--- src/rtl/reservation_exec_unit_if.sv ---
// +----------------------------------------------------------------------+
// | reservation_exec_unit_if                                             |
// | Issue/completion bundle between a reservation station and its unit. |
// | Optional: EXEC_FLUSH_EN adds the flush strobe.                       |
// | Rev 1.0 - initial release                                            |
// +----------------------------------------------------------------------+
`default_nettype none

interface reservation_exec_unit_if #(
    parameter int DW = 16
);
    logic          start;
    logic [1:0]    rsindex;
    logic [DW-1:0] rs1data;
    logic [DW-1:0] rs2data;
    logic [3:0]    func;
    logic [2:0]    rob_ind;
    logic [3:0]    rd;
`ifdef EXEC_FLUSH_EN
    logic          flush;
`endif
    logic          busy;
    logic          done;
    logic [DW-1:0] result;
    logic [2:0]    rob_out;
    logic [3:0]    rd_out;
    logic [1:0]    rsindex_out;
    logic          err;

    modport master (
        output start, rsindex, rs1data, rs2data, func, rob_ind, rd,
`ifdef EXEC_FLUSH_EN
        output flush,
`endif
        input  busy, done, result, rob_out, rd_out, rsindex_out, err
    );

    modport slave (
        input  start, rsindex, rs1data, rs2data, func, rob_ind, rd,
`ifdef EXEC_FLUSH_EN
        input  flush,
`endif
        output busy, done, result, rob_out, rd_out, rsindex_out, err
    );
endinterface

`default_nettype wire

--- src/rtl/reservation_exec_unit.sv ---
// +----------------------------------------------------------------------+
// | reservation_exec_unit                                                |
// | Fixed-latency Tomasulo functional unit (add/sub/branch or mul/div).  |
// | Optional: EXEC_FLUSH_EN enables the in-flight flush input.          |
// | Rev 1.0 - initial release                                            |
// +----------------------------------------------------------------------+
`default_nettype none

module reservation_exec_unit #(
    parameter int UNIT_KIND = 0,
    parameter int DW        = 16,
    parameter int ADD_LAT   = 2,
    parameter int MUL_LAT   = 4,
    parameter int DIV_LAT   = 6
) (
    input  wire logic              clk1,
    input  wire logic              rst_n,
    reservation_exec_unit_if.slave eu
);
    localparam logic [3:0] c_F_ADD = 4'b0000;
    localparam logic [3:0] c_F_SUB = 4'b0001;
    localparam logic [3:0] c_F_MUL = 4'b0010;
    localparam logic [3:0] c_F_DIV = 4'b0011;
    localparam logic [3:0] c_F_BEQ = 4'b0110;
    localparam logic [3:0] c_F_BNE = 4'b0111;

    localparam int c_MAX_LAT = (ADD_LAT > MUL_LAT) ?
                               ((ADD_LAT > DIV_LAT) ? ADD_LAT : DIV_LAT) :
                               ((MUL_LAT > DIV_LAT) ? MUL_LAT : DIV_LAT);
    localparam int c_CW = $clog2(c_MAX_LAT + 1);

    typedef enum logic [0:0] {
        S_IDLE = 1'b0,
        S_BUSY = 1'b1
    } state_t;

    state_t          r_state;
    state_t          w_state_nxt;
    logic [c_CW-1:0] r_cnt;
    logic [DW-1:0]   r_a;
    logic [DW-1:0]   r_b;
    logic [3:0]      r_func;
    logic [2:0]      r_rob;
    logic [3:0]      r_rd;
    logic [1:0]      r_rsidx;
    logic            r_done;
    logic            r_err;
    logic [DW-1:0]   r_result;
    logic [2:0]      r_rob_out;
    logic [3:0]      r_rd_out;
    logic [1:0]      r_rsidx_out;

    logic            w_flush;
    logic            w_accept;
    logic            w_finish;
    logic [DW-1:0]   w_res;
    logic            w_err;

    function automatic logic f_supported(input logic [3:0] f);
        if (UNIT_KIND == 0)
            return (f == c_F_ADD) || (f == c_F_SUB) || (f == c_F_BEQ) || (f == c_F_BNE);
        else
            return (f == c_F_MUL) || (f == c_F_DIV);
    endfunction

    // Anything this unit cannot execute still completes after one cycle
    // so the reservation-station slot is released.
    function automatic logic [c_CW-1:0] f_latency(input logic [3:0] f);
        if (!f_supported(f))   return c_CW'(1);
        else if (f == c_F_MUL) return c_CW'(MUL_LAT);
        else if (f == c_F_DIV) return c_CW'(DIV_LAT);
        else                   return c_CW'(ADD_LAT);
    endfunction

`ifdef EXEC_FLUSH_EN
    assign w_flush = eu.flush;
`else
    assign w_flush = 1'b0;
`endif

    assign w_accept = (r_state == S_IDLE) && eu.start && !w_flush;
    assign w_finish = (r_state == S_BUSY) && (r_cnt == c_CW'(1)) && !w_flush;

    always_comb begin
        w_state_nxt = r_state;
        case (r_state)
            S_IDLE:  if (w_accept)            w_state_nxt = S_BUSY;
            S_BUSY:  if (w_flush || w_finish) w_state_nxt = S_IDLE;
            default: w_state_nxt = S_IDLE;
        endcase
    end

    always_comb begin
        w_res = '0;
        w_err = 1'b0;
        if (!f_supported(r_func)) begin
            w_err = 1'b1;
        end else begin
            case (r_func)
                c_F_ADD: w_res = r_a + r_b;
                c_F_SUB: w_res = r_a - r_b;
                c_F_MUL: w_res = r_a * r_b;
                c_F_DIV: begin
                    if (r_b == '0) begin
                        w_res = '1;
                        w_err = 1'b1;
                    end else begin
                        w_res = r_a / r_b;
                    end
                end
                c_F_BEQ: w_res = DW'(r_a == r_b);
                c_F_BNE: w_res = DW'(r_a != r_b);
                default: w_err = 1'b1;
            endcase
        end
    end

    always_ff @(posedge clk1 or negedge rst_n) begin
        if (!rst_n) begin
            r_state     <= S_IDLE;
            r_cnt       <= '0;
            r_a         <= '0;
            r_b         <= '0;
            r_func      <= '0;
            r_rob       <= '0;
            r_rd        <= '0;
            r_rsidx     <= '0;
            r_done      <= 1'b0;
            r_err       <= 1'b0;
            r_result    <= '0;
            r_rob_out   <= '0;
            r_rd_out    <= '0;
            r_rsidx_out <= '0;
        end else begin
            r_state <= w_state_nxt;
            r_done  <= 1'b0;
            if (w_accept) begin
                r_a     <= eu.rs1data;
                r_b     <= eu.rs2data;
                r_func  <= eu.func;
                r_rob   <= eu.rob_ind;
                r_rd    <= eu.rd;
                r_rsidx <= eu.rsindex;
                r_cnt   <= f_latency(eu.func);
            end else if (r_state == S_BUSY) begin
                if (w_flush) begin
                    r_cnt <= '0;
                end else if (w_finish) begin
                    r_cnt       <= '0;
                    r_done      <= 1'b1;
                    r_result    <= w_res;
                    r_err       <= w_err;
                    r_rob_out   <= r_rob;
                    r_rd_out    <= r_rd;
                    r_rsidx_out <= r_rsidx;
                end else begin
                    r_cnt <= r_cnt - c_CW'(1);
                end
            end
        end
    end

    assign eu.busy        = (r_state == S_BUSY);
    assign eu.done        = r_done;
    assign eu.result      = r_result;
    assign eu.err         = r_err;
    assign eu.rob_out     = r_rob_out;
    assign eu.rd_out      = r_rd_out;
    assign eu.rsindex_out = r_rsidx_out;
endmodule

`default_nettype wire

--- src/flat_wrapper.sv ---
// flat-port wrapper written by rule: the top's interface ports become plain ports
module reservation_exec_unit_flat 
#(
    parameter int UNIT_KIND = 0,
    parameter int DW        = 16,
    parameter int ADD_LAT   = 2,
    parameter int MUL_LAT   = 4,
    parameter int DIV_LAT   = 6
)
  (clk1, rst_n, eu_start, eu_rsindex, eu_rs1data, eu_rs2data, eu_func, eu_rob_ind, eu_rd, eu_busy, eu_done, eu_result, eu_rob_out, eu_rd_out, eu_rsindex_out, eu_err);
  reservation_exec_unit_if #(.DW(DW)) eu_i ();
  input  wire logic clk1;
  input  wire logic rst_n;
  input wire logic [$bits(eu_i.start)-1:0] eu_start;
  input wire logic [$bits(eu_i.rsindex)-1:0] eu_rsindex;
  input wire logic [$bits(eu_i.rs1data)-1:0] eu_rs1data;
  input wire logic [$bits(eu_i.rs2data)-1:0] eu_rs2data;
  input wire logic [$bits(eu_i.func)-1:0] eu_func;
  input wire logic [$bits(eu_i.rob_ind)-1:0] eu_rob_ind;
  input wire logic [$bits(eu_i.rd)-1:0] eu_rd;
  output wire logic [$bits(eu_i.busy)-1:0] eu_busy;
  output wire logic [$bits(eu_i.done)-1:0] eu_done;
  output wire logic [$bits(eu_i.result)-1:0] eu_result;
  output wire logic [$bits(eu_i.rob_out)-1:0] eu_rob_out;
  output wire logic [$bits(eu_i.rd_out)-1:0] eu_rd_out;
  output wire logic [$bits(eu_i.rsindex_out)-1:0] eu_rsindex_out;
  output wire logic [$bits(eu_i.err)-1:0] eu_err;
  assign eu_i.start = eu_start;
  assign eu_i.rsindex = eu_rsindex;
  assign eu_i.rs1data = eu_rs1data;
  assign eu_i.rs2data = eu_rs2data;
  assign eu_i.func = eu_func;
  assign eu_i.rob_ind = eu_rob_ind;
  assign eu_i.rd = eu_rd;
  assign eu_busy = eu_i.busy;
  assign eu_done = eu_i.done;
  assign eu_result = eu_i.result;
  assign eu_rob_out = eu_i.rob_out;
  assign eu_rd_out = eu_i.rd_out;
  assign eu_rsindex_out = eu_i.rsindex_out;
  assign eu_err = eu_i.err;
  reservation_exec_unit #(.UNIT_KIND(UNIT_KIND), .DW(DW), .ADD_LAT(ADD_LAT), .MUL_LAT(MUL_LAT), .DIV_LAT(DIV_LAT)) u_core (.clk1(clk1), .rst_n(rst_n), .eu(eu_i));
endmodule
--- config.mk ---
export PLATFORM = ihp-sg13g2
export DESIGN_NAME = reservation_exec_unit_flat
export DESIGN_NICKNAME = d
export VERILOG_FILES = /design/src/rtl/reservation_exec_unit_if.sv /design/src/rtl/reservation_exec_unit.sv /design/src/flat_wrapper.sv
export SDC_FILE = /design/constraint.sdc
export NUM_CORES = 1
export LEC_CHECK = 0
export BUFFER_PORTS_ARGS = -buffer_cell sg13g2_buf_2
export CAP_MARGIN = 10
export CELL_PAD_IN_SITES_DETAIL_PLACEMENT = 1
export CELL_PAD_IN_SITES_GLOBAL_PLACEMENT = 1
export CORE_MARGIN = 25
export CORE_UTILIZATION = 45
export DETAILED_ROUTE_END_ITERATION = 16
export PLACE_DENSITY = 0.84
export SYNTH_ARGS = -nofsm -noshare
export SYNTH_HDL_FRONTEND = slang
export SYNTH_SLANG_ARGS = --single-unit
--- constraint.sdc ---
create_clock -name clk1 -period 4.3 [get_ports clk1]
set_input_delay 0.43 -clock clk1 [delete_from_list [all_inputs] [get_ports clk1]]
set_output_delay 0.43 -clock clk1 [all_outputs]
set_load 0.02 [all_outputs]
--- ihp-sg13g2_excerpts/config.mk ---
# Some lines of ihp-sg13g2/config.mk
# A value set with ?= is a default, which the design's own settings replace.
export DONT_USE_CELLS += \
sg13g2_lgcp_1 \
sg13g2_sighold \
sg13g2_slgcp_1 \
sg13g2_dfrbp_2
export IO_PLACER_V ?= Metal2
export IO_PLACER_H ?= Metal3
export CORE_MARGIN ?= 17.5
export PLACE_DENSITY ?= 0.65
export MIN_ROUTING_LAYER    ?= Metal2
export MAX_ROUTING_LAYER    ?= Metal5
--- ihp-sg13g2_excerpts/tech.lef ---
# Some lines of ihp-sg13g2/lef/sg13g2_tech.lef
LAYER Metal1
  TYPE ROUTING ;
  DIRECTION HORIZONTAL ;
  PITCH 0.42 ;
  WIDTH 0.16 ;
END Metal1
LAYER Metal2
  TYPE ROUTING ;
  DIRECTION VERTICAL ;
  PITCH 0.48 ;
  WIDTH 0.20 ;
END Metal2
LAYER Metal3
  TYPE ROUTING ;
  DIRECTION HORIZONTAL ;
  PITCH 0.42 ;
  WIDTH 0.20 ;
END Metal3
LAYER Metal4
  TYPE ROUTING ;
  DIRECTION VERTICAL ;
  PITCH 0.48 ;
  WIDTH 0.20 ;
END Metal4
LAYER Metal5
  TYPE ROUTING ;
  DIRECTION HORIZONTAL ;
  PITCH 0.42 ;
  WIDTH 0.20 ;
END Metal5
# Some lines of ihp-sg13g2/lef/sg13g2_stdcell.lef
SITE CoreSite
  CLASS CORE ;
  SIZE 0.48 BY 3.78 ;
END CoreSite
--- ihp-sg13g2_excerpts/setRC.tcl ---
# Some lines of ihp-sg13g2/setRC.tcl
# Resistance in kohm and capacitance in pF, per um of wire. Final timing uses extracted values instead.
set_layer_rc -layer Metal2 -resistance 2.53519E-03 -capacitance 1.69121E-04
set_layer_rc -layer Metal3 -resistance 1.54329E-03 -capacitance 1.82832E-04
set_layer_rc -layer Metal4 -resistance 6.31424E-04 -capacitance 1.66454E-04
set_layer_rc -layer Metal5 -resistance 6.84051E-04 -capacitance 8.57431E-05
set_wire_rc -signal -resistance 2.07259E-03 -capacitance 1.73072E-04
set_wire_rc -clock -resistance 2.48603E-03 -capacitance 1.44812E-04
--- ihp-sg13g2_excerpts/cells.lib ---
/* An excerpt, not the whole library; the values are those that the flow read. It holds, for a
   selection of cell families, the type with the most total area after synthesis of run 1. Some
   cells of the worst setup path after synthesis of run 1 are included. Some of that path's arcs
   have their delay table, with only the index points near the path's slews and loads. Where several
   tables fit an arc's edges, the slowest sets its delay; tables that set no delay on this path are
   left out. Further tables are examples, with their first few index points only. Everything else is
   left out. */
/* ihp-sg13g2/lib/sg13g2_stdcell_typ_1p20V_25C.lib */
library (sg13g2_stdcell_typ_1p20V_25C) {
  delay_model : table_lookup;
  capacitive_load_unit (1,pf);
  leakage_power_unit : "1pW";
  time_unit : "1ns";
  voltage_unit : "1V";
  nom_temperature : 25;
  nom_voltage : 1.2;
  operating_conditions (sg13g2_stdcell_typ_1p20V_25C) {
    process : 1;
    temperature : 25;
    voltage : 1.2;
  }
  lu_table_template (TIMING_DELAY_7x7ds1) {
    variable_1 : input_net_transition;
    variable_2 : total_output_net_capacitance;
  }
  power_lut_template (passive_POWER_7x1ds1) {
    variable_1 : input_transition_time;
  }
  cell (sg13g2_a221oi_1) {
    area : 14.5152;
    pin (Y) {
      direction : "output";
      function : "!((A1*A2)+(B1*B2)+C1)";
      timing () {
        related_pin : "B2";
        timing_sense : negative_unate;
        timing_type : combinational;
        when : "(A1 * !A2 * B1 * !C1)";
        cell_rise (TIMING_DELAY_7x7ds1) {
          index_1 ("0.0186, 0.0966");
          index_2 ("0.001, 0.0234");
          values ( \
            "0.107336, 0.3069", \
            "0.136267, 0.33759" \
          );
        }
      }
    }
    pin (A1) {
      direction : "input";
      capacitance : 0.00296655;
    }
    pin (A2) {
      direction : "input";
      capacitance : 0.00300247;
    }
    pin (B1) {
      direction : "input";
      capacitance : 0.00292453;
    }
    pin (B2) {
      direction : "input";
      capacitance : 0.00302059;
    }
    pin (C1) {
      direction : "input";
      capacitance : 0.0028559;
    }
  }
  cell (sg13g2_dfrbpq_1) {
    area : 48.9888;
    cell_leakage_power : 510.516;
    pin (Q) {
      direction : "output";
      function : "IQ";
      timing () {
        related_pin : "CLK";
        timing_sense : non_unate;
        timing_type : rising_edge;
        cell_fall (TIMING_DELAY_7x7ds1) {
          index_1 ("0.0186, 0.0966, 0.174");
          index_2 ("0.001, 0.0234, 0.039");
          values ( \
            "0.154285, 0.209118, 0.243731", \
            "0.191894, 0.246853, 0.281603", \
            "0.217177, 0.272107, 0.306819" \
          );
        }
      }
    }
    pin (CLK) {
      direction : "input";
      capacitance : 0.00276968;
      internal_power () {
        rise_power (passive_POWER_7x1ds1) {
          index_1 ("0.0186, 0.0966");
          values ( \
            "0.0110468, 0.0106605" \
          );
        }
      }
    }
    pin (D) {
      direction : "input";
      capacitance : 0.00141962;
    }
    pin (RESET_B) {
      direction : "input";
      capacitance : 0.00508666;
    }
    ff (IQ,IQN) {
      clear : "RESET_B'";
      clocked_on : "CLK";
      next_state : "D";
    }
  }
  cell (sg13g2_mux2_1) {
    area : 18.144;
    cell_leakage_power : 246.339;
    pin (X) {
      direction : "output";
      function : "(!S*A0)+(S*A1)";
    }
    pin (A0) {
      direction : "input";
      capacitance : 0.00278055;
    }
    pin (A1) {
      direction : "input";
      capacitance : 0.00288461;
    }
    pin (S) {
      direction : "input";
      capacitance : 0.00505031;
    }
  }
  cell (sg13g2_nand2_1) {
    area : 7.2576;
    cell_leakage_power : 81.2456;
    pin (Y) {
      direction : "output";
      function : "!(A*B)";
    }
    pin (A) {
      direction : "input";
      capacitance : 0.00288593;
    }
    pin (B) {
      direction : "input";
      capacitance : 0.00297812;
    }
  }
  cell (sg13g2_nor2_2) {
    area : 10.8864;
    pin (Y) {
      direction : "output";
      function : "!(A+B)";
      timing () {
        related_pin : "B";
        timing_sense : negative_unate;
        timing_type : combinational;
        cell_fall (TIMING_DELAY_7x7ds1) {
          index_1 ("0.0186, 0.0966, 0.174");
          index_2 ("0.001, 0.0234");
          values ( \
            "0.0197571, 0.0476104", \
            "0.0386333, 0.0870498", \
            "0.0485818, 0.112864" \
          );
        }
      }
    }
    pin (A) {
      direction : "input";
      capacitance : 0.00580332;
    }
    pin (B) {
      direction : "input";
      capacitance : 0.00560432;
    }
  }
  cell (sg13g2_o21ai_1) {
    area : 9.072;
    cell_leakage_power : 126.64;
    pin (Y) {
      direction : "output";
      function : "!((A1+A2)*B1)";
      timing () {
        related_pin : "A2";
        timing_sense : negative_unate;
        timing_type : combinational;
        cell_rise (TIMING_DELAY_7x7ds1) {
          index_1 ("0.0186, 0.0966");
          index_2 ("0.001, 0.0234");
          values ( \
            "0.0584838, 0.216364", \
            "0.0878974, 0.251992" \
          );
        }
      }
    }
    pin (A1) {
      direction : "input";
      capacitance : 0.00337155;
    }
    pin (A2) {
      direction : "input";
      capacitance : 0.0033406;
    }
    pin (B1) {
      direction : "input";
      capacitance : 0.00320963;
    }
  }
  cell (sg13g2_xnor2_1) {
    area : 14.5152;
    cell_leakage_power : 194.767;
    pin (Y) {
      direction : "output";
      function : "!(A^B)";
    }
    pin (A) {
      direction : "input";
      capacitance : 0.00562179;
    }
    pin (B) {
      direction : "input";
      capacitance : 0.00508831;
    }
  }
}
======== Word level (Yosys, flattened, before mapping) ========
Cells that the tools add are included.
operators by class
  mux-type cells .......................... 18
  equal/unequal tests ..................... 13
  bitwise gates (word level) .............. 2
  reductions and logical operators ........ 14
  multipliers ............................. 1
  add/subtract/negate cells ............... 3
  div/mod/pow operators ................... 1
operators with widths
  kind                   count
  $pmux W16 S6           1
  $mux W16               2
  $mux W3                6
  $add A16 B16 Y16       1
  $div A16 B16 Y16       1
  $eq A16 B16 Y1         1
  $eq A4 B2 Y1 const B   4
  $eq A4 B3 Y1 const B   4
  $logic_not A16 Y1      1
  $mul A16 B16 Y16       1
  $ne A16 B16 Y1         1
  $sub A16 B16 Y16       1
  $eq A4 B1 Y1 const B   2
  $logic_not A4 Y1       2
  $mux W1                7
  $logic_or A1 B1 Y1     6
  $reduce_or A5 Y1       1
  $pmux W1 S2            2
  $eq A3 B1 Y1 const B   1
  $reduce_and A3 Y1      1
  $sub A3 B1 Y3 const B  1
  $logic_and A1 B1 Y1    2
  $not A1 Y1             2
  $reduce_bool A2 Y1     1
storage, ports and cells
  word-level logic and storage cells ...... 66
  output and inout port bits .............. 28
  register bits after elaboration ......... 76
  input port bits ......................... 48

======== Logic depth before layout (Yosys ltp) ========
Gate-level depths: netlist of run 1.
  depth in word-level cells ............... 6
  gate-level depth with buffers ........... 23
  mapped depth without buffers ............ 22

======== Least setup slack after synthesis of run 1 ========
OpenSTA, ideal clock, no wires.
  path type ............................... reg-to-reg
  start ................................... register u_core.r_b[0]
  end ..................................... register u_core.r_result[15] (netlist: u_core.eu.result[15])
  period minus slack after synthesis ...... 2,820 ps
  slack ................................... 1,480 ps
  arrival ................................. 2,694 ps
  path buffers ............................ 1
  required time ........................... 4,174 ps
  library setup time ...................... 126 ps
  cell stages (with the launch flop) ...... 24
  cell sequence ........................... dfrbpq_1 > buf_8 > a22oi_1 > or3_2 > nand3_1 > a221oi_1 > o21ai_1 > a21o_1 > o21ai_1 > nand3_1 > a21o_1 > o21ai_1 > nand3_1 > a221oi_1 > o21ai_1 > a21o_1 > o21ai_1 > nand3_1 > a21oi_2 > and2_2 > nor2_2 > a22oi_1 > xnor2_1 > o21ai_1
between the ends
  longest elaborated chain between the ends .. 4
  elaborated cells on any way between the ends .. 8
  those cells by class .................... add/sub: 2; mul: 1; div: 1; mux: 3; reduce/logical: 1
RTL lines
  item                                                          line                                                        source
  from (decl)                                                   reservation_exec_unit.sv:41                                 logic [DW-1:0] r_b;
  from (signal assigned)                                        reservation_exec_unit.sv:139                                r_b <= eu.rs2data;
  $div A16 B16 Y16 / $logic_not A16 Y1 (equally long branches)  reservation_exec_unit.sv:108, reservation_exec_unit.sv:104
  $mux W16                                                      reservation_exec_unit.sv:104                                if (r_b == '0) begin
  $pmux W16 S6 *                                                reservation_exec_unit.sv:99                                 case (r_func)
  $mux W16 *                                                    reservation_exec_unit.sv:96                                 if (!f_supported(r_func)) begin
  to (signal assigned)                                          reservation_exec_unit.sv:151                                r_result <= w_res;
  to (decl)                                                     reservation_exec_unit.sv:48                                 logic [DW-1:0] r_result;
Mark *: on every way between the ends. The rest lies on a longest branch, timed or not.
A chain may end at the register's enable or synchronous reset.

======== Worst setup path after layout of run 1 ========
  start ................................... register u_core.r_a[0]
  end ..................................... register u_core.r_result[15] (netlist: u_core.eu.result[15])
between the ends
  longest elaborated chain between the ends .. 4
  elaborated cells on any way between the ends .. 7
  those cells by class .................... add/sub: 2; mul: 1; div: 1; mux: 3
RTL lines
  item                    line                          source
  from (decl)             reservation_exec_unit.sv:40   logic [DW-1:0] r_a;
  from (signal assigned)  reservation_exec_unit.sv:138  r_a <= eu.rs1data;
  $div A16 B16 Y16        reservation_exec_unit.sv:108  w_res = r_a / r_b;
  $mux W16                reservation_exec_unit.sv:104
  $pmux W16 S6 *          reservation_exec_unit.sv:99
  $mux W16 *              reservation_exec_unit.sv:96
Marked as above.

======== The excerpt's cells in the synthesized netlist of run 1 ========
instances and area
  cell type         count  area of all instances (um^2)
  dfrbpq_1          76     3,723.1
  mux2_1            43     780.2
  o21ai_1           52     471.7
  xnor2_1           23     333.8
  nand2_1           40     290.3
  a221oi_1          3      43.5
  nor2_2            1      10.9
  other types (23)  161    1,554.7
  total             399    7,208.4

======== Worst setup path after synthesis of run 1, arc by arc ========
OpenSTA, ideal clock, no wires.
start of the path
  path type ............................... reg-to-reg
  launch clock arrival .................... 0.0000 ns
arcs
  cell type  timing arc  transitions  input slew (ns)  output load (pF)  arc delay (ns)  arrival at the output (ns)
  dfrbpq_1   CLK->Q      rise->fall   0.0000           0.0084            0.1635          0.1635
  buf_8      A->X        fall->fall   0.0358           0.0221            0.0787          0.2421
  a22oi_1    A2->Y       fall->rise   0.0244           0.0025            0.0724          0.3145
  or3_2      C->X        rise->rise   0.0621           0.0093            0.1021          0.4166
  nand3_1    C->Y        rise->fall   0.0353           0.0030            0.0746          0.4912
  a221oi_1   B2->Y       fall->rise   0.0572           0.0095            0.1977          0.6889
  o21ai_1    A2->Y       rise->fall   0.1875           0.0028            0.0864          0.7753
  a21o_1     A2->X       fall->fall   0.0484           0.0092            0.1361          0.9114
  o21ai_1    A2->Y       fall->rise   0.0456           0.0088            0.1242          1.0356
  nand3_1    C->Y        rise->fall   0.1246           0.0028            0.1004          1.1360
  a21o_1     A2->X       fall->fall   0.0557           0.0092            0.1390          1.2750
  o21ai_1    A2->Y       fall->rise   0.0456           0.0122            0.1483          1.4233
  nand3_1    C->Y        rise->fall   0.1563           0.0030            0.1089          1.5323
  a221oi_1   B2->Y       fall->rise   0.0601           0.0100            0.2036          1.7358
  o21ai_1    A2->Y       rise->fall   0.1941           0.0028            0.0872          1.8230
  a21o_1     A2->X       fall->fall   0.0492           0.0089            0.1355          1.9586
  o21ai_1    A2->Y       fall->rise   0.0447           0.0093            0.1276          2.0861
  nand3_1    C->Y        rise->fall   0.1294           0.0060            0.1224          2.2085
  a21oi_2    A2->Y       fall->rise   0.0808           0.0049            0.0848          2.2932
  and2_2     B->X        rise->rise   0.0536           0.0087            0.1146          2.4079
  nor2_2     B->Y        rise->fall   0.0382           0.0030            0.0275          2.4354
  a22oi_1    A2->Y       fall->rise   0.0278           0.0056            0.0922          2.5276
  xnor2_1    A->Y        rise->rise   0.0908           0.0035            0.1094          2.6370
  o21ai_1    A2->Y       rise->fall   0.0715           0.0014            0.0570          2.6940
end of the path
  arrival ................................. 2.6940 ns
  required time ........................... 4.1736 ns
  slack ................................... 1.4796 ns

==> results of run 1 <==
## registers in the layout, indices dropped and copies added, names as in the netlist
signal / count
u_core.eu.rd_out: 4
u_core.eu.rsindex_out: 2
u_core.eu.busy: 1
u_core.r_func: 4
u_core.r_rsidx: 2
u_core.eu.done: 1
u_core.eu.err: 1
u_core.eu.result: 16
u_core.r_rob: 3
u_core.r_b: 16
u_core.eu.rob_out: 3
u_core.r_cnt: 3
u_core.r_rd: 4
u_core.r_a: 16
## layer usage
layer | global-route usage (%) | share of wire, %
Metal5 | 0 | 0
Metal4 | 0 | 0.65
Metal3 | 9.87 | 44
Metal2 | 16.1 | 55
## kinds of logic after synthesis
group	count (synthesis)	share of synthesized area, %
muxes	43	10.8
buffers and inverters	43	5.13
DFF	76	51.7
and+or+nand+nor	111	13.1
AOI/OAI and AO/OA	92	12.5
xor gates and xnor gates	34	6.85
## Yosys cell counts
cell             instances  area, um^2
sg13g2_dfrbpq_1         76        3720
sg13g2_o21ai_1          52         472
sg13g2_mux2_1           43         780
sg13g2_nand2_1          40         290
sg13g2_xnor2_1          23         334
sg13g2_a21oi_1          22         200
sg13g2_buf_1            20         145
sg13g2_nor2_1           18         131
sg13g2_inv_1            16        87.1
sg13g2_nand3_1          15         136
sg13g2_xor2_1           11         160
sg13g2_nor2b_1           8        72.6
sg13g2_a21o_1            6        76.2
sg13g2_a22oi_1           6        65.1
sg13g2_nand2b_1          6        54.4
sg13g2_nor3_1            6        54.4
sg13g2_buf_8             4        94.3
sg13g2_a21oi_2           3        43.5
sg13g2_a221oi_1          3        43.5
sg13g2_and2_1            3        27.2
sg13g2_buf_4             3        43.5
sg13g2_nand3b_1          3        38.1
sg13g2_and3_1            2        25.4
sg13g2_nand4_1           2        21.8
sg13g2_nor4_1            2        21.8
sg13g2_or2_1             2        18.1
sg13g2_and2_2            1        10.9
sg13g2_nor2_2            1        10.9
sg13g2_or3_2             1        14.5
sg13g2_or4_1             1        14.5
## worst max-delay path: cells and delay by family, from the launching register on
family,cells,cell delay (ns)
flops,1,0.25
xor+xnor,1,0.11
simple gates,7,0.78
compound gates,14,2.01
## worst paths after layout
check / start / to / depth (start not counted)
hold / removal: eu_rs2data[9] / u_core.r_b[9] / 3
setup reg to reg: u_core.r_a[0] / u_core.eu.result[15] / 22
min in group asynchronous: rst_n / u_core.r_a[11] / 1
max in group asynchronous: rst_n / u_core.r_rsidx[1] / 5
hold reg to reg: u_core.eu.result[14] / u_core.eu.result[14] / 2
setup / recovery: u_core.r_a[0] / u_core.eu.result[15] / 22
## report_power, final
group	switching, W	internal [W]	total, W
Clock	0.000183	0.000283	0.000466
Combinational	0.000677	0.000593	0.00127
Sequential	0.000193	0.00142	0.00161
Total	0.00105	0.00230	0.00335
## through the flow
stage / std cells / instance area [um^2] / utilization [%]
finish: 496 / 8220 / 52.4
global route: 496 / 8220 / 52.4
CTS: 496 / 8220 / 52.4
detailed placement: 475 / 7810 / 49.8
global placement: 475 / 7810 / 49.8
floorplan: 399 / 7210 / -
## layout make-up
cell class | instances | area [um^2] | share of cell area [%]
multi-input cells | 280 | 3120 | 37.9
flip-flops and latches | 76 | 3720 | 45.3
clock inverters | 4 | 21.8 | 0.265
inverters | 16 | 87.1 | 1.06
clock buffers | 17 | 392 | 4.77
repair buffers | 103 | 884 | 10.7
==> results.yml, run 1 <==
outcome:
  outcome: "finished with violations"
  failed_checks: "max-fanout violations"
layout:
  mostFrequentLayoutCell: "sg13g2_dfrbpq_1"
  flow.area_growth_from_synthesis_pct: 14.1
  layout.cells.most_common_list: "sg13g2_dfrbpq_1 (76), sg13g2_buf_2 (75), sg13g2_o21ai_1 (52)"
  fillerInstances: 1040
  final_layout_size_suffix_gt1_share_pct: 19.8
  diodes: 0
  final_nets: 542
floorplan:
  top_level_port_count: 76
  floorplan.core_area_mm2: 0.0157
  fp-row-count: 33
  well_tap_count: 0
  die-area_mm2: 0.0312
  floorplan.initialDensity_pct: 46.0
  die_h_um: 177
  dieWidth_um: 177
routing:
  detailroute.via_count: 3045
  metal3_wirelength_um: 6370
  detailed_route_drc_error_count: 0
  dr.first_iter.drc_count: 148
  route.final.wire_length_um: 14500
  wl_metal4_um: 94
  wl_metal2_um: 7990
  post_drt_via_cell_ratio: 6.14
  detail_route.wl_per_cell_um: 29.1
  firstDrtPassIters: 4
  postRouteAntennaNets: 0
clocking:
  clkTransAtPathRegs_ns: 0.03
  number_of_levels_in_the_clock_h_tree: 4
  cts_hold_repair.buffers: 0
  clockRootBuffer: "sg13g2_buf_4"
  insertion_delay_ns: 0.33
  cts.sinks: 76
  cts-resized-gates: 0
  clock_tree.buffer_depth: 2
  total_clock_buffers_created_by_cts: 17
  cts_tree: "done"
  cts_setup_buffers: 0
setup_path:
  ff2ff_setup_slack_ns: 1.04
  setup.worst_path.class: "flop to flop"
  crit_path_top_delay_cell: "sg13g2_a221oi_1"
  timing.critical_path.cells: "a22oi_1 > or3_2 > nand3_1 > a221oi_1 > o21ai_1 > a21o_1 > o21ai_1 > nand3_1 > a21o_1 > o21ai_1 > nand3_1 > a221oi_1 > o21ai_1 > a21o_1 > o21ai_1 > nand3_1 > a21oi_2 > and2_2 > nor2_2 > a22oi_1 > xnor2_1 > o21ai_1"
  worst_ep_required_time_ns: 4.51
  critical-path-max-stage-delay_ns: 0.26
  critical-path-top-cell-by-count: "sg13g2_o21ai_1"
  cp-start-kind: "flop"
  timing.critical_path.to_type: "flop"
  arrival_ns: 3.46
  critPathMaxFanout: 8
sta:
  report.final.slew_viol_count: 0
  number_of_max_fanout_violations_in_the_final_report: 1
  worst_slew_margin_rel_pct: 89.9
  postLayoutSetupSlackWorst_ns: 1.04
  hold_viol: 0
  clock-skew-final_ns: 0.00467
  report.final.setup_viol: 0
  finalCriticalPeriod_ns: 3.26
  hold-worst-slack_ns: 0.258
  fmax_ghz: 0.307
  tightestPinTransition_ns: 0.254
  period_share_pct: 75.7
  rsz_0062_raised_after_global_routing: "no"
  final.setup.tns_ns: 0
power:
  pwr_density_cell_mw_per_mm2: 407
  p_leak_nw: 470
  max-vdd-ir-drop_mv: 6.43
  power.total_w: 0.00335
placement:
  pre_cts_ws_ns: 1.11
  place_congestion: 0.515
  hpwlAfterDp_um: 11400
  numPortBuffers: 75
yosys:
  synth_cell_types: 30
  yosysWarningCount: 1
  syn-num-nets: 447
  ys_seq_elements: 76
  netlist_area_mm2: 0.00721
  postSynthAreaPerCell_um2: 18.1
  synth.yosys.seq_area_share_pct: 51.7
  synth_cells: 399
run:
  max-cap-violations: 0
grt:
  grt-ovfl-total: 0
  grt_start_max_net_pins: 17
  grt_util_all_layers_pct: 6.32
  via_count_of_the_first_global_routing_pass: 3305
  antenna_found_initial: 0
  grt_pass1_wl_um: 22300
hold_path:
  holdCritPathClass: "input pin to flop"
Power figures use the tool's default switching activity.
==> run 2, diff against run 1 <==
==> constraint.sdc (replaced) <==
create_clock -name clk1 -period 3.1 [get_ports clk1]
set_input_delay 0.31 -clock clk1 [delete_from_list [all_inputs] [get_ports clk1]]
set_output_delay 0.31 -clock clk1 [all_outputs]
set_load 0.02 [all_outputs]
==> run 2 against run 1 <==
The flow finishes with violations (max-fanout violations, negative setup slack); power increased by 50%; routed wire length rose by 13%; critical path depth grew 4; global-route usage up 0.72 points; sequential cell count unchanged; via count increased by 11%; clock power increased by 41%; die area unchanged; core utilization up 2.7 points; critical path type unchanged; critical endpoint unchanged; largest cell class unchanged.
==> results.yml, run 2 (synthesis results as in run 1) <==
routing:
  dr.first_iter.drc_count: 115
  top_signal_layer_used: "Metal5"
  postRouteAntennaNets: 0
  post_drt_via_cell_ratio: 6.18
  wl_metal4_um: 365
  route.final.wire_length_um: 16300
  metal3_wirelength_um: 7080
  firstDrtPassIters: 4
  detailed_route_drc_error_count: 0
  wl_metal2_um: 8820
  detail_route.wl_per_cell_um: 29.7
  detailroute.via_count: 3388
outcome:
  failed_checks: "max-fanout violations, negative setup slack"
  outcome: "finished with violations"
floorplan:
  floorplan.initialDensity_pct: 46.0
  die_h_um: 177
  die-area_mm2: 0.0312
  dieWidth_um: 177
  floorplan.core_area_mm2: 0.0157
  top_level_port_count: 76
  well_tap_count: 0
  fp-row-count: 33
grt:
  antenna_found_initial: 0
  grt_pass1_wl_um: 25000
  grt_util_all_layers_pct: 7.04
  grt_start_max_net_pins: 17
  grt-ovfl-total: 0
  via_count_of_the_first_global_routing_pass: 3555
layout:
  final_layout_size_suffix_gt1_share_pct: 20.3
  fillerInstances: 1076
  mostFrequentLayoutCell: "sg13g2_buf_2"
  layout.cells.most_common_list: "sg13g2_buf_2 (79), sg13g2_buf_1 (75), sg13g2_dfrbpq_1 (71)"
  diodes: 0
  flow.area_growth_from_synthesis_pct: 20.0
  final_nets: 594
sta:
  worst_slew_margin_rel_pct: 85.3
  tightestPinTransition_ns: 0.369
  rsz_0062_raised_after_global_routing: "yes"
  postLayoutSetupSlackWorst_ns: -0.200
  hold_viol: 0
  final.setup.tns_ns: -0.504
  report.final.setup_viol: 4
  finalCriticalPeriod_ns: 3.30
  report.final.slew_viol_count: 0
  fmax_ghz: 0.303
  clock-skew-final_ns: 0.00577
  number_of_max_fanout_violations_in_the_final_report: 1
  period_share_pct: 106
setup_path:
  setup.worst_path.class: "flop to flop"
  critPathMaxFanout: 6
  ff2ff_setup_slack_ns: -0.20
  rr_startpoint: "u_core.r_a[1]"
  critical-path-top-cell-by-count: "sg13g2_o21ai_1"
  crit_path_top_delay_cell: "sg13g2_a221oi_1"
  timing.critical_path.max_delay_family: "compound AO/OA/AOI/OAI gates"
  timing.critical_path.to_type: "flop"
  cp-start-kind: "flop"
  crit_path_buffers_inverters: 4
  capture_instance_of_the_worst_register_to_register_path: "u_core.eu.result[15]"
  worst_ep_required_time_ns: 3.30
  timing.reg2reg.worst_path_depth: 26
  arrival_ns: 3.50
  critical-path-max-stage-delay_ns: 0.22
placement:
  place_congestion: 0.513
  pre_cts_ws_ns: -0.0184
  hpwlAfterDp_um: 11600
  numPortBuffers: 75
power:
  max-vdd-ir-drop_mv: 5.68
  pwr_density_cell_mw_per_mm2: 580
  p_leak_nw: 431
clocking:
  clkTransAtPathRegs_ns: 0.04
  cts_tree: "done"
  clockRootBuffer: "sg13g2_buf_4"
  cts.sinks: 76
  clock_tree.buffer_depth: 2
  insertion_delay_ns: 0.33
  total_clock_buffers_created_by_cts: 17
  number_of_levels_in_the_clock_h_tree: 4
  cts_hold_repair.buffers: 0
hold_path:
  hold_path_depth: 3
  holdCritPathClass: "input pin to flop"
  worst_hold_path.endpoint: "u_core.r_func[0]"
  hold_path.startpoint: "eu_func[0]"
run:
  max-cap-violations: 0
==> run 2: metrics by stage <==
step	cells	cell area (um^2)	utilization, %	hold WS, ns	power [W]
floorplan	399	7210	-	0.299	0.00360
global placement	478	7830	49.9	0.274	0.00394
detailed placement	478	7830	49.9	0.278	0.00402
CTS	536	8510	54.3	0.128	0.00485
global route	548	8650	55.1	0.116	0.00534
finish	548	8650	55.1	0.142	0.00501
==> run 2: how the worst max path moves through the flow <==
stage	to	depth (start not counted)	slack [ns]	startpoint
6_report	u_core.eu.result[15]	26	-0.20	u_core.r_a[1]
5_1_grt	u_core.eu.result[15]	26	-0.50	u_core.r_a[1]
4_1_cts	u_core.eu.result[15]	23	0.006	u_core.r_b[1]
3_5_place_dp	u_core.eu.result[15]	23	-0.02	u_core.r_b[0]
3_3_place_gp	u_core.eu.result[15]	23	0.13	u_core.r_b[0]
2_1_floorplan	u_core.eu.result[15]	23	0.28	u_core.r_b[0]
==> run 2: repair_timing <==
item / in CTS / in global routing
setup buffers: 37 / 26
cloned: 0 / 0
resized for setup: 1 / 12
pin swaps: 4 / 25
endpoints found under the hold margin: 0 / 0
setup endpoints to repair: 1 / 5
==> run 2: tightest hold or removal path: stages <==
cell and delay [ns]:
sg13g2_buf_2 0.06, sg13g2_nand2_1 0.03, sg13g2_o21ai_1 0.04
==> run 2: power breakdown <==
part / internal (W) / switching [W] / total [W]
clock network: 0.000392 / 0.000263 / 0.000655
registers: 0.00198 / 0.000272 / 0.00225
logic: 0.00100 / 0.00111 / 0.00211
total: 0.00337 / 0.00164 / 0.00501
==> run 2: final cells by class <==
| type | count | area [um^2] | share of cell area (%) |
|---|---|---|---|
| clock buffer | 17 | 392 | 4.53 |
| clock inverter | 4 | 21.8 | 0.252 |
| inverter | 16 | 87.1 | 1.01 |
| multi-input combinational | 280 | 3130 | 36.2 |
| sequential | 76 | 3730 | 43.2 |
| timing repair buffer | 155 | 1280 | 14.9 |
==> run 2: metal layers <==
metal	vias to the layer above	GRT usage (%)
Metal2	1595	18.0
Metal5	-	0
Metal1	1728	-
Metal4	6	0.158
Metal3	59	10.8
==> run 3, diff against run 2 <==
--- a/config.mk
+++ b/config.mk
@@ -5,14 +5,16 @@
 export SDC_FILE = /design/constraint.sdc
 export NUM_CORES = 1
 export LEC_CHECK = 0
-export BUFFER_PORTS_ARGS = -buffer_cell sg13g2_buf_2
+export BUFFER_PORTS_ARGS = -buffer_cell sg13g2_buf_4
 export CAP_MARGIN = 10
 export CELL_PAD_IN_SITES_DETAIL_PLACEMENT = 1
 export CELL_PAD_IN_SITES_GLOBAL_PLACEMENT = 1
 export CORE_MARGIN = 25
 export CORE_UTILIZATION = 45
 export DETAILED_ROUTE_END_ITERATION = 16
+export GPL_TIMING_DRIVEN = 0
 export PLACE_DENSITY = 0.84
+export RECOVER_POWER = 50
 export SYNTH_ARGS = -nofsm -noshare
 export SYNTH_HDL_FRONTEND = slang
 export SYNTH_SLANG_ARGS = --single-unit
==> run 3 against run 2 <==
The run still ends with max-fanout violations, negative setup slack unresolved; sequential cell count unchanged; combinational power up 15%; core utilization grew 3.8 points; register-to-register slack got worse by 0.16 ns; critical path depth up 10; global-route usage is 0.64 points higher; power is 5.6% higher; setup slack got worse by 0.16 ns; fmax shrank 4.6%; clock power up 1%.
==> results.yml, run 3 (synthesis results as in run 1) <==
clocking:
  clock_tree.buffer_depth: 2
  insertion_delay_ns: 0.33
  clkTransAtPathRegs_ns: 0.03
  total_clock_buffers_created_by_cts: 17
  number_of_levels_in_the_clock_h_tree: 4
  cts_hold_repair.buffers: 0
  cts_tree: "done"
  cts.sinks: 76
  clockRootBuffer: "sg13g2_buf_4"
layout:
  diodes: 0
  flow.area_growth_from_synthesis_pct: 28.2
  final_util_pct: 58.9
  final_layout_size_suffix_gt1_share_pct: 16.8
  finish.instance_area_mm2: 0.00924
  mostFrequentLayoutCell: "sg13g2_buf_1"
  final_nets: 634
  layout.cells.most_common_list: "sg13g2_buf_1 (131), sg13g2_dfrbpq_1 (71), sg13g2_buf_4 (61)"
outcome:
  outcome: "finished with violations"
  failed_checks: "max-fanout violations, negative setup slack"
sta:
  hold_viol: 0
  worst_slew_margin_rel_pct: 87.6
  fmax_ghz: 0.289
  postLayoutSetupSlackWorst_ns: -0.360
  tightestPinTransition_ns: 0.310
  clock-skew-final_ns: 0.00574
  finalCriticalPeriod_ns: 3.46
  period_share_pct: 112
  rsz_0062_raised_after_global_routing: "yes"
  number_of_max_fanout_violations_in_the_final_report: 1
  report.final.setup_viol: 5
  report.final.slew_viol_count: 0
routing:
  firstDrtPassIters: 4
  wl_metal4_um: 1050
  postRouteAntennaNets: 0
  metal3_wirelength_um: 7880
  detailed_route_drc_error_count: 0
  detailroute.via_count: 3658
  route.final.wire_length_um: 19100
  wl_metal2_um: 10100
  dr.first_iter.drc_count: 244
  detail_route.wl_per_cell_um: 32.4
  post_drt_via_cell_ratio: 6.22
floorplan:
  well_tap_count: 0
  floorplan.core_area_mm2: 0.0157
  top_level_port_count: 76
  floorplan.initialDensity_pct: 46.0
  die_h_um: 177
  fp-row-count: 33
  dieWidth_um: 177
  die-area_mm2: 0.0312
power:
  internal_pwr_total_w: 0.00351
  power.total_w: 0.00529
  pwr-share-comb_pct: 45.7
  seqPwrFrac_pct: 41.7
  max-vdd-ir-drop_mv: 5.90
  pwr_density_cell_mw_per_mm2: 573
  clock_power_share_pct: 12.5
  p_leak_nw: 407
  p_sw_share_pct: 33.7
  p_switching_w: 0.00178
setup_path:
  timing.critical_path.to_type: "flop"
  setup.worst_path.class: "flop to flop"
  crit_path_top_delay_cell: "sg13g2_o21ai_1"
  critical-path-top-cell-by-count: "sg13g2_buf_1"
  arrival_ns: 3.67
  critical-path-max-stage-delay_ns: 0.20
  worst_ep_required_time_ns: 3.31
  crit_path_buffers_inverters: 24
  critPathMaxFanout: 6
  cp-start-kind: "flop"
  timing.critical_path.max_delay_family: "buffers and inverters"
grt:
  grt-ovfl-total: 0
  via_count_of_the_first_global_routing_pass: 3654
  antenna_found_initial: 0
  grt_start_max_net_pins: 17
  grt_pass1_wl_um: 26700
  grt_util_all_layers_pct: 7.68
placement:
  detailed_place.area_mm2: 0.00849
  hpwlAfterDp_um: 12900
  place_congestion: 0.511
  numPortBuffers: 75
hold_path:
  holdCritPathClass: "input pin to flop"
run:
  max-cap-violations: 0
run 3: final timing paths:
| path | from | to | depth (start not counted) | slack (ns) |
|---|---|---|---|---|
| worst max-delay path | u_core.r_b[2] | u_core.eu.result[8] | 36 | -0.36 |
| worst min-delay path | eu_rs1data[13] | u_core.r_a[13] | 3 | 0.14 |
| worst max register to register | u_core.r_b[2] | u_core.eu.result[8] | 36 | -0.36 |
| worst min register to register | u_core.eu.result[2] | u_core.eu.result[2] | 2 | 0.28 |
| max in group asynchronous | rst_n | u_core.eu.result[7] | 4 | 1.99 |
| min in group asynchronous | rst_n | u_core.r_rd[0] | 2 | 0.47 |
run 3: power groups by stage:
stage          combinational (W)  sequential (W)  clock (W)
3_3_place_gp             0.00193         0.00217          0
4_1_cts                  0.00220         0.00219   0.000662
3_5_place_dp             0.00204         0.00220          0
2_1_floorplan            0.00137         0.00222          0
6_report                 0.00242         0.00221   0.000664
5_1_grt                  0.00265         0.00225   0.000718
run 3: worst min-delay path, cell delays in order:
cell            delay (ns)
sg13g2_buf_4          0.06
sg13g2_nand2_1        0.03
sg13g2_o21ai_1        0.04
run 3: what timing repair did:
item	CTS	global route
setup endpoints to repair	2	5
cloned	0	0
setup buffers	36	38
pin swaps	27	23
gates resized for setup	4	11
endpoints found under the hold margin	0	0
run 3: through the flow:
stage / cells / setup TNS, ns / hold WS (ns) / worst slack, ns
2_1_floorplan: 399 / 0 / 0.299 / 0.280
3_3_place_gp: 474 / 0 / 0.278 / 0.0105
3_5_place_dp: 500 / -0.333 / 0.281 / -0.205
4_1_cts: 555 / -0.00733 / 0.125 / -0.00733
5_1_grt: 588 / -2.77 / 0.120 / -0.622
6_report: 588 / -1.20 / 0.137 / -0.360
run 3: final cells by class:
type,count,area [um^2]
fillers,1028,6440
clock inverters,4,21.8
multi-input cells,280,3150
clock buffers,17,392
inverters,16,87.1
flip-flops and latches,76,3730
repair buffers,172,1670
plain buffers,23,189
run 3: per-layer routing:
metal / track usage [%] / part of all wire, %
Metal5: 0 / 0
Metal4: 0.144 / 5.5
Metal3: 11.4 / 41
Metal2: 20.3 / 53
